**config.mk**
```make
export PLATFORM = asap7
export DESIGN_NAME = unified_mem_arbiter
export DESIGN_NICKNAME = d
export VERILOG_FILES = /design/src/rtl/unified_mem_arbiter_pkg.sv /design/src/rtl/unified_mem_arbiter_timeout.sv /design/src/rtl/unified_mem_arbiter.sv
export SDC_FILE = /design/constraint.sdc
export NUM_CORES = 1
export LEC_CHECK = 0
export ABC_CLOCK_PERIOD_IN_PS = 475
export BUFFER_PORTS_ARGS = -buffer_cell BUFx4_ASAP7_75t_R
export CAP_MARGIN = 20
export CORE_ASPECT_RATIO = 1.5
export CORE_MARGIN = 0.5
export CORE_UTILIZATION = 43
export CORNER = WC
export CTS_CLUSTER_SIZE = 30
export DETAILED_ROUTE_END_ITERATION = 10
export HOLD_SLACK_MARGIN = 5.0
export PLACE_DENSITY = 0.78
export SLEW_MARGIN = 20
export SYNTH_ARGS = -nofsm -noshare
export SYNTH_HDL_FRONTEND = slang
export SYNTH_HIERARCHICAL = 1
export SYNTH_MINIMUM_KEEP_SIZE = 0
export SYNTH_SLANG_ARGS = --single-unit
export TNS_END_PERCENT = 10
```
**constraint.sdc**
```tcl
# times in ps, capacitances in fF
create_clock -name clk -period 475 [get_ports clk]
set_input_delay 47.5 -clock clk [delete_from_list [all_inputs] [get_ports clk]]
set_output_delay 47.5 -clock clk [all_outputs]
set_load 3 [all_outputs]
```
**src/rtl/unified_mem_arbiter_pkg.sv**
```systemverilog
// Shared types for the unified memory arbiter: FSM states, access owner and byte-enable constants.
package HighLevelControl;

    typedef enum logic [1:0] {
        ARB_IDLE   = 2'd0,
        ARB_IFETCH = 2'd1,
        ARB_DATA   = 2'd2
    } arbState;

    typedef enum logic {
        OWNER_I = 1'b0,
        OWNER_D = 1'b1
    } memOwner;

    localparam logic [3:0] BE_ALL  = 4'b1111;
    localparam logic [3:0] BE_NONE = 4'b0000;

    // Which requester owns the memory in a given state (meaningless in ARB_IDLE).
    function automatic memOwner owner_of(input arbState s);
        return (s == ARB_DATA) ? OWNER_D : OWNER_I;
    endfunction

endpackage

```
**src/rtl/unified_mem_arbiter_timeout.sv**
```systemverilog
// Busy-cycle counter with synchronous clear; tc_c is high in the cycle the count reaches its limit.
module arbTimeoutCounter #(
    parameter int unsigned TIMEOUT_CYCLES = 64
) (
    input  logic clk,
    input  logic rst_n,
    input  logic clear,
    input  logic enable,
    output logic tc_c
);

    localparam int unsigned CNT_W = $clog2(TIMEOUT_CYCLES + 1);

    logic [CNT_W-1:0] cnt_q;
    logic [CNT_W-1:0] cnt_d;

    // The current cycle is the TIMEOUT_CYCLES-th busy cycle when TIMEOUT_CYCLES-1 have already elapsed.
    assign tc_c = (cnt_q == CNT_W'(TIMEOUT_CYCLES - 1));

    always_comb begin
        cnt_d = cnt_q;
        if (clear) begin
            cnt_d = '0;
        end else if (enable && !tc_c) begin
            cnt_d = cnt_q + CNT_W'(1);
        end
    end

    always_ff @(posedge clk or negedge rst_n) begin
        if (!rst_n) begin
            cnt_q <= '0;
        end else begin
            cnt_q <= cnt_d;
        end
    end

endmodule

```
**src/rtl/unified_mem_arbiter.sv**
```systemverilog
// Arbitrates one instruction-fetch and one data port onto a single-outstanding memory interface,
// with anti-starvation for fetches and a busy timeout that aborts hung accesses.
module unified_mem_arbiter
    import HighLevelControl::*;
#(
    parameter int unsigned BIT_COUNT      = 32,
    parameter int unsigned MAX_D_STREAK   = 4,
    parameter int unsigned TIMEOUT_CYCLES = 64
) (
    input  logic                 clk,
    input  logic                 reset,
    input  logic                 IReq,
    input  logic [BIT_COUNT-1:0] IAdr,
    output logic                 IGnt,
    output logic                 IValid,
    output logic [31:0]          IRdata,
    input  logic                 DReq,
    input  logic                 DWrite,
    input  logic [3:0]           DByteEn,
    input  logic [BIT_COUNT-1:0] DAdr,
    input  logic [31:0]          DWdata,
    output logic                 DGnt,
    output logic                 DValid,
    output logic [31:0]          DRdata,
    output logic                 MemEn,
    output logic                 MemWrite,
    output logic [3:0]           ByteEn,
    output logic [BIT_COUNT-1:0] MemAdr,
    output logic [31:0]          MemWriteData,
    input  logic [31:0]          MemReadData,
    input  logic                 MemReady,
    output logic                 MemError
);

    localparam int unsigned STREAK_W = $clog2(MAX_D_STREAK + 1);

    generate
        if (BIT_COUNT != 32 && BIT_COUNT != 64) begin : g_bad_width
            $error("unified_mem_arbiter: BIT_COUNT must be 32 or 64");
        end
    endgenerate

    arbState                 state_q,  state_d;
    logic [STREAK_W-1:0]     streak_q, streak_d;
    logic [BIT_COUNT-1:0]    adr_q,    adr_d;
    logic [31:0]             wdata_q,  wdata_d;
    logic                    write_q,  write_d;
    logic [3:0]              be_q,     be_d;
    logic                    error_q,  error_d;
    logic                    run_q,    run_d;

    logic    busy_c;
    logic    done_c;
    logic    streak_full_c;
    logic    tmo_tc_c;
    memOwner owner_c;

    arbTimeoutCounter #(
        .TIMEOUT_CYCLES (TIMEOUT_CYCLES)
    ) u_timeout (
        .clk    (clk),
        .rst_n  (reset),
        .clear  (IGnt || DGnt),
        .enable (busy_c),
        .tc_c   (tmo_tc_c)
    );

    // run_q blocks grants until the first clock edge after reset release.
    always_comb begin
        busy_c        = (state_q != ARB_IDLE);
        owner_c       = owner_of(state_q);
        streak_full_c = (streak_q == STREAK_W'(MAX_D_STREAK));
        done_c        = busy_c && (MemReady || tmo_tc_c);

        DGnt = 1'b0;
        IGnt = 1'b0;
        if (state_q == ARB_IDLE && run_q) begin
            if (DReq && !(IReq && streak_full_c)) begin
                DGnt = 1'b1;
            end else if (IReq) begin
                IGnt = 1'b1;
            end
        end

        state_d = state_q;
        adr_d   = adr_q;
        wdata_d = wdata_q;
        write_d = write_q;
        be_d    = be_q;
        if (DGnt) begin
            state_d = ARB_DATA;
            adr_d   = DAdr;
            wdata_d = DWdata;
            write_d = DWrite;
            be_d    = DWrite ? DByteEn : BE_ALL;
        end else if (IGnt) begin
            state_d = ARB_IFETCH;
            adr_d   = IAdr;
            write_d = 1'b0;
            be_d    = BE_ALL;
        end else if (done_c) begin
            state_d = ARB_IDLE;
        end

        // Counts data grants that overtook a waiting fetch.
        streak_d = streak_q;
        if (!IReq || IGnt) begin
            streak_d = '0;
        end else if (DGnt && !streak_full_c) begin
            streak_d = streak_q + STREAK_W'(1);
        end

        error_d = error_q || (done_c && !MemReady);
        run_d   = 1'b1;
    end

    // Memory and completion outputs, all qualified by the registered state.
    always_comb begin
        MemEn        = busy_c;
        MemWrite     = (state_q == ARB_DATA) && write_q;
        ByteEn       = busy_c ? be_q : BE_NONE;
        MemAdr       = adr_q;
        MemWriteData = wdata_q;
        MemError     = error_q;

        IValid = done_c && (owner_c == OWNER_I);
        DValid = done_c && (owner_c == OWNER_D);
        IRdata = (IValid && MemReady) ? MemReadData : 32'h0;
        DRdata = (DValid && MemReady && !write_q) ? MemReadData : 32'h0;
    end

    always_ff @(posedge clk or negedge reset) begin
        if (!reset) begin
            state_q  <= ARB_IDLE;
            streak_q <= '0;
            adr_q    <= '0;
            wdata_q  <= '0;
            write_q  <= 1'b0;
            be_q     <= BE_NONE;
            error_q  <= 1'b0;
            run_q    <= 1'b0;
        end else begin
            state_q  <= state_d;
            streak_q <= streak_d;
            adr_q    <= adr_d;
            wdata_q  <= wdata_d;
            write_q  <= write_d;
            be_q     <= be_d;
            error_q  <= error_d;
            run_q    <= run_d;
        end
    end

endmodule

```
* Word level (Yosys, flattened, before mapping)
Cells that the tools add are included.
** Operators by class
- Mux-type cells :: 23
- Add/sub/neg operators :: 2
- Eq/ne operators :: 3
- Reduce and logical (&&, ||, !) cells :: 29
- Bitwise gates (word level) :: 1
** Operator list (count)
- $mux 32 :: 4
- $mux 4 :: 4
- $mux 7 :: 2
- $logic_and 1x1->1 :: 13
- $mux 1 :: 8
- $reduce_bool 2->1 :: 4
- $add 7x1->7 const B :: 1
- $eq 7x6->1 const B :: 1
- $logic_not 1->1 :: 6
- $mux 2 :: 3
- $mux 3 :: 2
- $logic_or 1x1->1 :: 4
- $add 3x1->3 const B :: 1
- $eq 3x3->1 const B :: 1
- $reduce_bool 3->1 :: 1
- $eq 2x2->1 const B :: 1
- $logic_not 2->1 :: 1
- $not 1->1 :: 1
** Storage, ports and cells
- Register bits :: 83
- Input bits :: 138
- Output and inout port bits :: 139
- Logic and storage cells :: 67

* Longest topological paths before layout
Gate-level depths: netlist (run 1).
- Depth after elaboration :: 9
- Mapped depth :: 10

* By module
Netlist (run 1), hierarchy kept.
** Modules (own cells, without submodules)
- unified_mem_arbiter :: area each 62.913 um^2, sequential area each 28.810 um^2, cells each 490, instances 1
- arbTimeoutCounter :: area each 5.978 um^2, sequential area each 2.654 um^2, cells each 40, instances 1

* Worst setup path before layout (run 1)
Ideal clock, no wire load.
- Path type :: register to register
- From :: register state_q[0]
- To :: register u_timeout.cnt_q[1]
- Clock period less this slack :: 492.0 ps
- Arrival time :: 481.4 ps
- Path buffers :: 3
- Stages on the path, launching flop included :: 11
- Library setup time :: 10.6 ps
- Path slack :: -17.0 ps
- Cell sequence :: DFFASRHQNx1 AND2x4 INVx4 OR2x2 AO21x2 BUFx12f BUFx12f INVx1 INVx1 OA211x2 BUFx6f
** Between the ends
- Elaborated cells on any way between the ends :: 9
- Classes of those cells :: mux: 3; reduce/logical: 6
** RTL lines
- start, declared :: line unified_mem_arbiter.sv:43 : arbState state_q, state_d;
- start signal, assigned :: line unified_mem_arbiter.sv:143 : state_q <= state_d;
- $reduce_bool 2->1 :: line unified_mem_arbiter.sv:70 : busy_c = (state_q != ARB_IDLE);
- via MemEn :: line unified_mem_arbiter.sv:25 : output logic MemEn,
- $logic_and 1x1->1 :: line unified_mem_arbiter_timeout.sv:24 : end else if (enable && !tc_c) begin
- $reduce_bool 2->1 (no source line)
- end signal, assigned :: line unified_mem_arbiter_timeout.sv:33 : cnt_q <= cnt_d;
- end, declared :: line unified_mem_arbiter_timeout.sv:14 : logic [CNT_W-1:0] cnt_q;
The timed path passes the listed nets, and every way through them passes these cells.
A chain may end at the register's enable or synchronous reset.

* Worst setup path after layout (run 1)
- From :: register u_timeout.cnt_q[3]
- To :: output IValid
** Between the ends
- Cells in the longest elaborated chain, start to end :: 4
** Ends and longest elaborated chain
- $eq 7x6->1 :: line unified_mem_arbiter_timeout.sv:18 : assign tc_c = (cnt_q == CNT_W'(TIMEOUT_CYCLES - 1));
- via tmo_tc_c :: line unified_mem_arbiter.sv:55 : logic tmo_tc_c;
- $logic_or 1x1->1 :: line unified_mem_arbiter.sv:73 : done_c = busy_c && (MemReady || tmo_tc_c);
- $logic_and 1x1->1 :: line unified_mem_arbiter.sv:73
- $logic_and 1x1->1 :: line unified_mem_arbiter.sv:126 : IValid = done_c && (owner_c == OWNER_I);
- end, declared :: line unified_mem_arbiter.sv:15 : output logic IValid,
The timed path passes the listed nets, and every way through them passes these cells.

==> run summary, run 1 <==
The clock passes through at most 2 buffers. Slack of the critical path: 4.45 ps. The top cell types in the final layout, fill and taps aside, are BUFx4 (283), INVx1 (145), TIEHIx1 (84). The startpoint type of the worst setup path is a flop. A synthesized cell averages 0.130 sq um.

The final number of hold-violating endpoints was 0. The startpoint-to-endpoint class of the critical path is reg -> out. By area the synthesized netlist is led by DFFASRHQNx1 (46%), INVx1 (9.4%), AND3x1 (8.4%). Setup repair after global routing could not meet its margin everywhere. Summed over all nets, the switching power comes to 0.223 mW. The flow ran to the end, and the final reports show no timing, DRC or antenna violations.

The starting density of the core was 0.436. The min-delay analysis places its worst path in the category in -> reg. After synthesis the cells add up to 68.9 sq um.

The synthesized-area fraction occupied by ao, oa, aoi and oai cells was 0.219; the number of max-cap violations was 0. The number of global-route vias before repair is 5990. The worst reg2reg path endpoint was MemAdr[10]$_DFFE_PN0P_.

The worst register-to-register path begins at streak_q[1]$_DFFE_PN0P_. The synthesized design contains 83 register bits. Counting I/O delays and the setup requirement, the final critical path takes 471 ps. Clock latency on the worst-skew pair, taken at its later pin, is 92 ps. In this run the count of I/O pins placed on the die edge is 277.

For the combined global-route utilization of all metal layers, the log shows 0.118. Routed signal wires occupy layers up through M5. The cell sitting at the root of the clock tree is a BUFx4. The floorplan has 57 rows. The internal power of the cells totals 0.397 mW. The placement-stage worst setup slack came out at 60.1 ps. The net count of the finished layout is 1041.

The core footprint is 158 sq um, and the final period utilization is 0.991. The run gives 0.365 as the relative contribution of sequential cells to total power. The die outline area is 187 sq um. For the number of slew-limit violations in the final report, the log shows 0. For this run, the top clock speed supported by timing is 2130 MHz. The M3 wire length is 976 um, and the largest fanout on the critical path is 3. The logs give 34 for the count of different cell masters after synthesis and 0 for the remaining global-route overflow. The average vias per placed instance came out at 5.96. For the total power after layout, the log shows 0.621 mW.

The cell type with the highest aggregate area in the netlist is DFFASRHQNx1. The tools report the number of H-tree levels as 3. The worst-case register-to-register setup slack was 59 ps.

The worst clock skew on the final layout came out at 6.64 ps. The worst hold path begins at DWdata[17]. The proportion of register bits with asynchronous set or reset after synthesis works out to 1.00. The tools report the category of the worst setup path capture point as an output port. TritonCTS built the clock tree. In the routed design, unresolved DRC markers number 0. At the end of routability-driven placement, the weighted congestion stood at 0.583.

The number of clock buffers added by TritonCTS is 9. The number of sinks driven by the clock tree was 83; the share of total power consumed by net switching was 0.359. For this design the static power due to leakage is 1300 nW.

The pre-antenna-repair detailed-routing pass consisted of 4 iterations. The fraction of final layout cells sized beyond drive strength 1 is 0.434. The number of stages on the worst hold path was 3. IR analysis of the VDD net gives a maximum drop of 1940 uV. The fraction of synthesized cell area in xor and xnor cells came out at 0.

In the synthesized netlist the dominant register cell turns out to be DFFASRHQNx1. By area, the combinational part of the netlist is dominated by compound AO/OA/AOI/OAI gates. Relative to the synthesized area, the layout overhead comes to 53.6%. The clock-pin slew on the worst setup and hold paths was 37 ps. The synthesis warning total is 33. For this design the ratio of total power to cell area is 5870 nW/um^2. Once detail routing completed, the nets flagged for antenna violations numbered 0. The fraction of the mapped netlist area in simple logic gates is 0.173, and the number of instances in the synthesized netlist is 530. Data on the critical path is required at its endpoint by 428 ps.

For hold timing, the worst endpoint is MemWriteData[17]$_DFFE_PN0P_. After the first detailed-routing iteration, the DRC count stood at 91. The run gives 1820 um as the aggregate routed wire length. In this run the cell area measured after placement is 102 sq um. The share of synthesized cell area in full adder, half adder and majority cells is 0. Half-perimeter wire length after detailed placement: 1460 um. Portion of the post-synthesis area used by sequential elements: 0.457. Data arrives at the worst endpoint at 423 ps. Summed over all nets, wire length on M4 after detailed routing comes to 211 um. The routed via count is 6095, and the clock network power share is 0.160. After detailed routing, the average wire length per cell comes to 1.78 um.

At the pin with the least slew margin, the transition time is 196 ps. Measured along the x axis, the die boundary spans 11.3 um. The remaining max-slew budget at the tightest pin is 0.386, and the top cell type's share of synthesized area is 0.457. Setup violations remaining at the end of the flow were counted as 0.

The part of the total power dissipated in combinational logic was 0.475. Port buffering added 276 buffers. For the wire length on M2, the log shows 524 um. Measured in cells, the most critical reg-to-reg path has a length of 6. Measured along the y axis, the die boundary spans 16.5 um. With fillers left out, the area of the finished cells amounts to 106 sq um. The final standard cell utilization of the core was 0.670; the maximum number of pins on one net before global-route repair was 50. The tools report the global-route wire length before repair as 2790 um.

The most common library cell in the layout ignoring fill and taps was BUFx4. The number of antenna diodes in the final layout is 0.
## worst max path at each step
stage                                   startpoint                        endpoint  depth (start not counted)
finish              u_timeout/cnt_q[3]$_DFFE_PN0P_                          IValid                          6
global route        u_timeout/cnt_q[3]$_DFFE_PN0P_                          IValid                          6
CTS                 u_timeout/cnt_q[0]$_DFFE_PN0P_                          IValid                          6
detailed placement  u_timeout/cnt_q[2]$_DFFE_PN0P_                          IValid                          6
global placement    u_timeout/cnt_q[2]$_DFFE_PN0P_                          IValid                          6
floorplan                   state_q[0]$_DFFE_PN0P_  u_timeout/cnt_q[1]$_DFFE_PN0P_                         10
## power groups by stage
stage               Clock, mW  Combinational (mW)  Sequential [mW]
floorplan                   0               0.170            0.230
detailed placement          0               0.288            0.232
global placement            0               0.285            0.231
finish                 0.0991               0.295            0.227
CTS                    0.0997               0.292            0.227
global route            0.105               0.307            0.229
## through the flow
step                      hold slack, ps  TNS (ps)  instances
final                               10.8         0       1022
after global routing                4.52     -18.5       1022
after CTS                           5.17         0       1011
after detailed placement            81.4         0        979
after global placement              82.8         0        979
after floorplan                     19.3         0        612
## worst max-delay path, stage by stage (launching register included)
cell         delay [ps]
DFFASRHQNx1          99
OR4x2                78
OR3x2                66
INVx4                18
NOR2x2               16
NOR2x1               25
BUFx6f               29
## synth_stat cells (5+ instances only)
cell type	number
AND3x1	66
OA21x2	6
BUFx2	29
NAND2x1	6
INVx1	148
OA211x2	5
AOI22x1	36
NOR2x1	11
DFFASRHQNx1	83
AO21x1	36
AO22x1	33
AND2x2	33
## layout make-up
type / instances / area [sq um]
clock inverters: 3 / 0.233
well taps: 114 / 3.32
inverters: 150 / 6.69
multi-input cells: 256 / 27.1
tie cells: 84 / 3.67
flip-flops and latches: 83 / 31.5
repair buffers: 319 / 31.9
fillers: 845 / 52.1
clock buffers: 13 / 1.47
## layer usage
metal  GRT usage  vias to the layer above
M7             0                        -
M6             0                        0
M5        0.0463                        0
M4        0.0313                      133
M3         0.270                      478
M2         0.222                     3131
M1             -                     2353
## repair_timing
action	CTS	global route
pin swaps	2	3
setup buffers	8	4
cloned	0	1
endpoints found under the setup margin	61	40
endpoints found under the hold margin	55	9
gates resized for setup	9	8
hold buffers	8	6
## registers in the layout, indices dropped and copies added, names as in the netlist
name             flops
be_q                 4
write_q              1
MemWriteData        32
streak_q             3
MemError             1
MemAdr              32
state_q              2
run_q                1
u_timeout/cnt_q      7
## kinds of logic (layout without fill, tap and decap cells)
| kind of cell | count (synthesis) | after routing |
|---|---|---|
| DFF | 83 | 83 |
| and+or+nand+nor | 132 | 132 |
| AOI/OAI and AO/OA | 124 | 124 |
| other | 2 | 84 |
| buffers and inverters | 189 | 485 |
No activity file was read; power rests on OpenSTA's default activity.
==> inputs of run 2 (changes only) <==
--- a/config.mk
+++ b/config.mk
@@ -16,6 +16,7 @@
 export DETAILED_ROUTE_END_ITERATION = 10
 export HOLD_SLACK_MARGIN = 5.0
 export PLACE_DENSITY = 0.78
+export SETUP_SLACK_MARGIN = 20.0
 export SLEW_MARGIN = 20
 export SYNTH_ARGS = -nofsm -noshare
 export SYNTH_HDL_FRONTEND = slang
==> run 2 against run 1 <==
  * The flow now finishes with violations (negative setup slack)
  * Worst hold slack got worse by 2.4 ps
  * Sequential share of layout area fell by 0.79 points
  * First-iteration DRC count rose by 47%
  * Critical path depth did not move
  * Utilization rose by 1.8 points
  * Sequential power barely moved
  * Via count rose by 1.7%
  * Largest power group unchanged
  * Maximum frequency fell by 1.2%
  * Final cell count rose by 0.78%
  * Flip-flop and latch count did not move
  * Combinational power rose by 2%
  * Critical path type unchanged
  * Global-route usage rose by 0.14 points
==> run summary, run 2 (synthesis results as in run 1) <==
The logs give 0.119 (was 0.118) for the combined global-route utilization of all metal layers and 2100 MHz (was 2130 MHz) for the highest achievable clock rate. Number of sinks driven by the clock tree: 83 (unchanged). The post-detailed-placement cell area was 102 sq um (about the same). For the die outline area, the log shows 187 sq um (unchanged). The final antenna diode count is 0 (unchanged), and the slack of the critical path is -1.04 ps (was 4.45 ps).

The core footprint was 158 sq um (unchanged). The floorplan row count came out at 57 (unchanged). Setup repair after global routing could not meet its margin everywhere. The ratio of total power to cell area is 5790 nW/um^2 (was 5870 nW/um^2), and the number of detailed-routing iterations run before antenna repair is 4 (unchanged). Clock-pin slew on the worst setup and hold paths: 37 ps (about the same). The logs give 0 (unchanged) for the number of max-cap violations and 429 ps (was 423 ps) for the data arrival time at the worst-slack endpoint. Die boundary width: 11.3 um (unchanged). The final reports fail on negative setup slack. Category of the worst setup path capture point: an output port (unchanged). The clock root buffer was BUFx4 (unchanged).

The area of all placed cells without fillers is 109 sq um (was 106 sq um). The half-perimeter wire length after detailed placement is 1460 um (about the same). The tools report the launch point of the critical path as u_timeout/cnt_q[2]$_DFFE_PN0P_ (was u_timeout/cnt_q[3]$_DFFE_PN0P_).

Total number of nets in the final design: 1049 (was 1041). The logs give 1400 nW (was 1300 nW) for the leakage component of the power and 0 (unchanged) for the count of antenna-violating nets left after detailed routing. The average vias per placed instance came out at 6.02 (was 5.96).

The maximum single-stage delay on the critical path came out at 105 ps (was 99 ps). The clock tree buffer depth was 2 (unchanged). The class of the tightest hold or removal check was in -> async (was in -> reg).

The startpoint-to-endpoint class of the critical path was reg -> out (unchanged). The final worst hold slack is 8.43 ps (was 10.8 ps). For the weighted congestion at the end of routability-driven global placement, the log shows 0.590 (was 0.583). The run gives 9 (unchanged) as the clock buffer count from CTS. The maximum number of pins on one net before global-route repair was 60 (was 50). The logs give 3 (unchanged) for the number of H-tree levels and 92 ps (about the same) for the clock latency reported for the late side of the worst-skew pair.

Dominant delay contributor by cell family on the critical path: simple AND/OR/NAND/NOR gates (unchanged). The global-route wire length before repair is 2830 um (was 2790 um). The launch instance of the worst register-to-register path is state_q[0]$_DFFE_PN0P_ (was streak_q[1]$_DFFE_PN0P_). Most common library cell in the layout ignoring fill and taps: BUFx4 (unchanged).

The run gives 60.7 ps (was 60.1 ps) as the placement-stage worst setup slack. The final number of hold-violating endpoints was 0 (unchanged); the remaining max-slew budget at the tightest pin was 0.265 (was 0.386). The run gives 1860 um (was 1820 um) as the aggregate routed wire length.

Remaining global-route overflow: 0 (unchanged). Largest voltage drop on the vdd net: 1930 uV (was 1940 uV). For the remaining routing DRC violations, the log shows 0 (unchanged). The count of buffers inserted at the top-level ports is 276 (unchanged).

Final period utilization: 1.00 (was 0.991). Chain of cells forming the critical path: OR4x2, OR3x2, INVx4, NOR2x2, NOR2x1, BUFx6f (unchanged). For the number of global-route vias before repair, the log shows 6049 (was 5990).

Library cell contributing the largest single delay on the critical path: DFFASRHQNx1 (unchanged). Minimum period implied by the final worst setup slack: 476 ps (was 471 ps). The run gives 0 (unchanged) as the number of slew-limit violations in the final report.

For the worst clock skew on the final layout, the log shows 6.17 ps (was 6.64 ps). The flow ran to the end, but the final reports show violations. Highest-count cells in the layout ignoring fill and taps: BUFx4 (260), INVx1 (144), TIEHIx1 (84) (was BUFx4 (283), INVx1 (145), TIEHIx1 (84)). The starting density of the core is 0.436 (unchanged). The tools report the data required time of the worst path as 428 ps (about the same).

TritonCTS built the clock tree. The routed via count is 6197 (was 6095), and the combined buffer and inverter count along the critical path is 2 (unchanged). The number of ports placed on the die boundary is 277 (unchanged). Layout overhead on the synthesized area: 57.8% (was 53.6%).

The startpoint type of the worst setup path was a flop (unchanged). The initial detailed-routing violation count was 134 (was 91); the fraction of final layout cells sized beyond drive strength 1 was 0.442 (was 0.434). The height of the chip was 16.5 um (unchanged); the number of setup violations in the final report was 2 (was 0). The average wire per standard cell was 1.81 um (was 1.78 um). The slew at the pin closest to its max-slew limit was 235 ps (was 196 ps). The largest fanout on the critical path works out to 3 (unchanged).
==> run 2: worst paths after layout <==
kind | to | cells past startpoint | slack (ps)
setup / recovery | IValid | 6 | -1
max in group asynchronous | MemAdr[0]$_DFFE_PN0P_ | 3 | 303
min in group clk | MemWriteData[6]$_DFFE_PN0P_ | 3 | 9
hold / removal | MemAdr[19]$_DFFE_PN0P_ | 2 | 8
setup reg to reg | MemAdr[5]$_DFFE_PN0P_ | 7 | 28
hold reg to reg | MemError$_DFF_PN0_ | 1 | 83
==> run 2: stage by stage <==
stage,total power [mW],util,setup TNS [ps],cells
CTS,0.621,0.665,0,1011
global placement,0.516,0.644,0,979
finish,0.629,0.688,-1.26,1030
detailed placement,0.520,0.644,0,979
floorplan,0.401,-,0,612
global route,0.649,0.688,-28.1,1030
==> run 2: where the power goes <==
part	internal [mW]	switching [mW]	leakage (nW)	total (mW)
Sequential	0.204	0.0233	204	0.227
Clock	0.0486	0.0509	28.6	0.0996
Combinational	0.152	0.149	1170	0.302
==> run 2: timing repair <==
action / 4_1_cts / 5_1_grt
setup buffers: 8 / 11
pin swaps: 2 / 26
hold endpoints to repair: 43 / 8
setup endpoints to repair: 67 / 67
gates resized for setup: 15 / 67
hold buffers: 7 / 8
gates cloned: 1 / 0
==> run 2: final cells by class <==
class                           count  area [sq um]
Clock buffer                       15          1.66
Timing Repair Buffer              327          33.3
Clock inverter                      1        0.0729
Sequential cell                    83          31.5
Inverter                          150          6.79
Multi-Input combinational cell    256          28.4
Tie cell                           84          3.67
Fill cell                         805          49.2
Tap cell                          114          3.32
==> run 2: per-layer routing <==
layer / vias up / global-route usage / wire length [um]
M1: 2369 / - / -
M2: 3206 / 0.231 / 541
M3: 483 / 0.268 / 993
M4: 139 / 0.0324 / 221
M5: 0 / 0.0468 / 107
M6: 0 / 0 / 0
M7: - / 0 / 0
==> run 2: worst register-to-register path, stage by stage, from the launching register on <==
cell and delay [ps]:
DFFASRHQNx1 100, BUFx3 38, AND2x4 34, INVx6 20, NOR2x2 23, BUFx2 48, BUFx3 85, AOI22x1 64
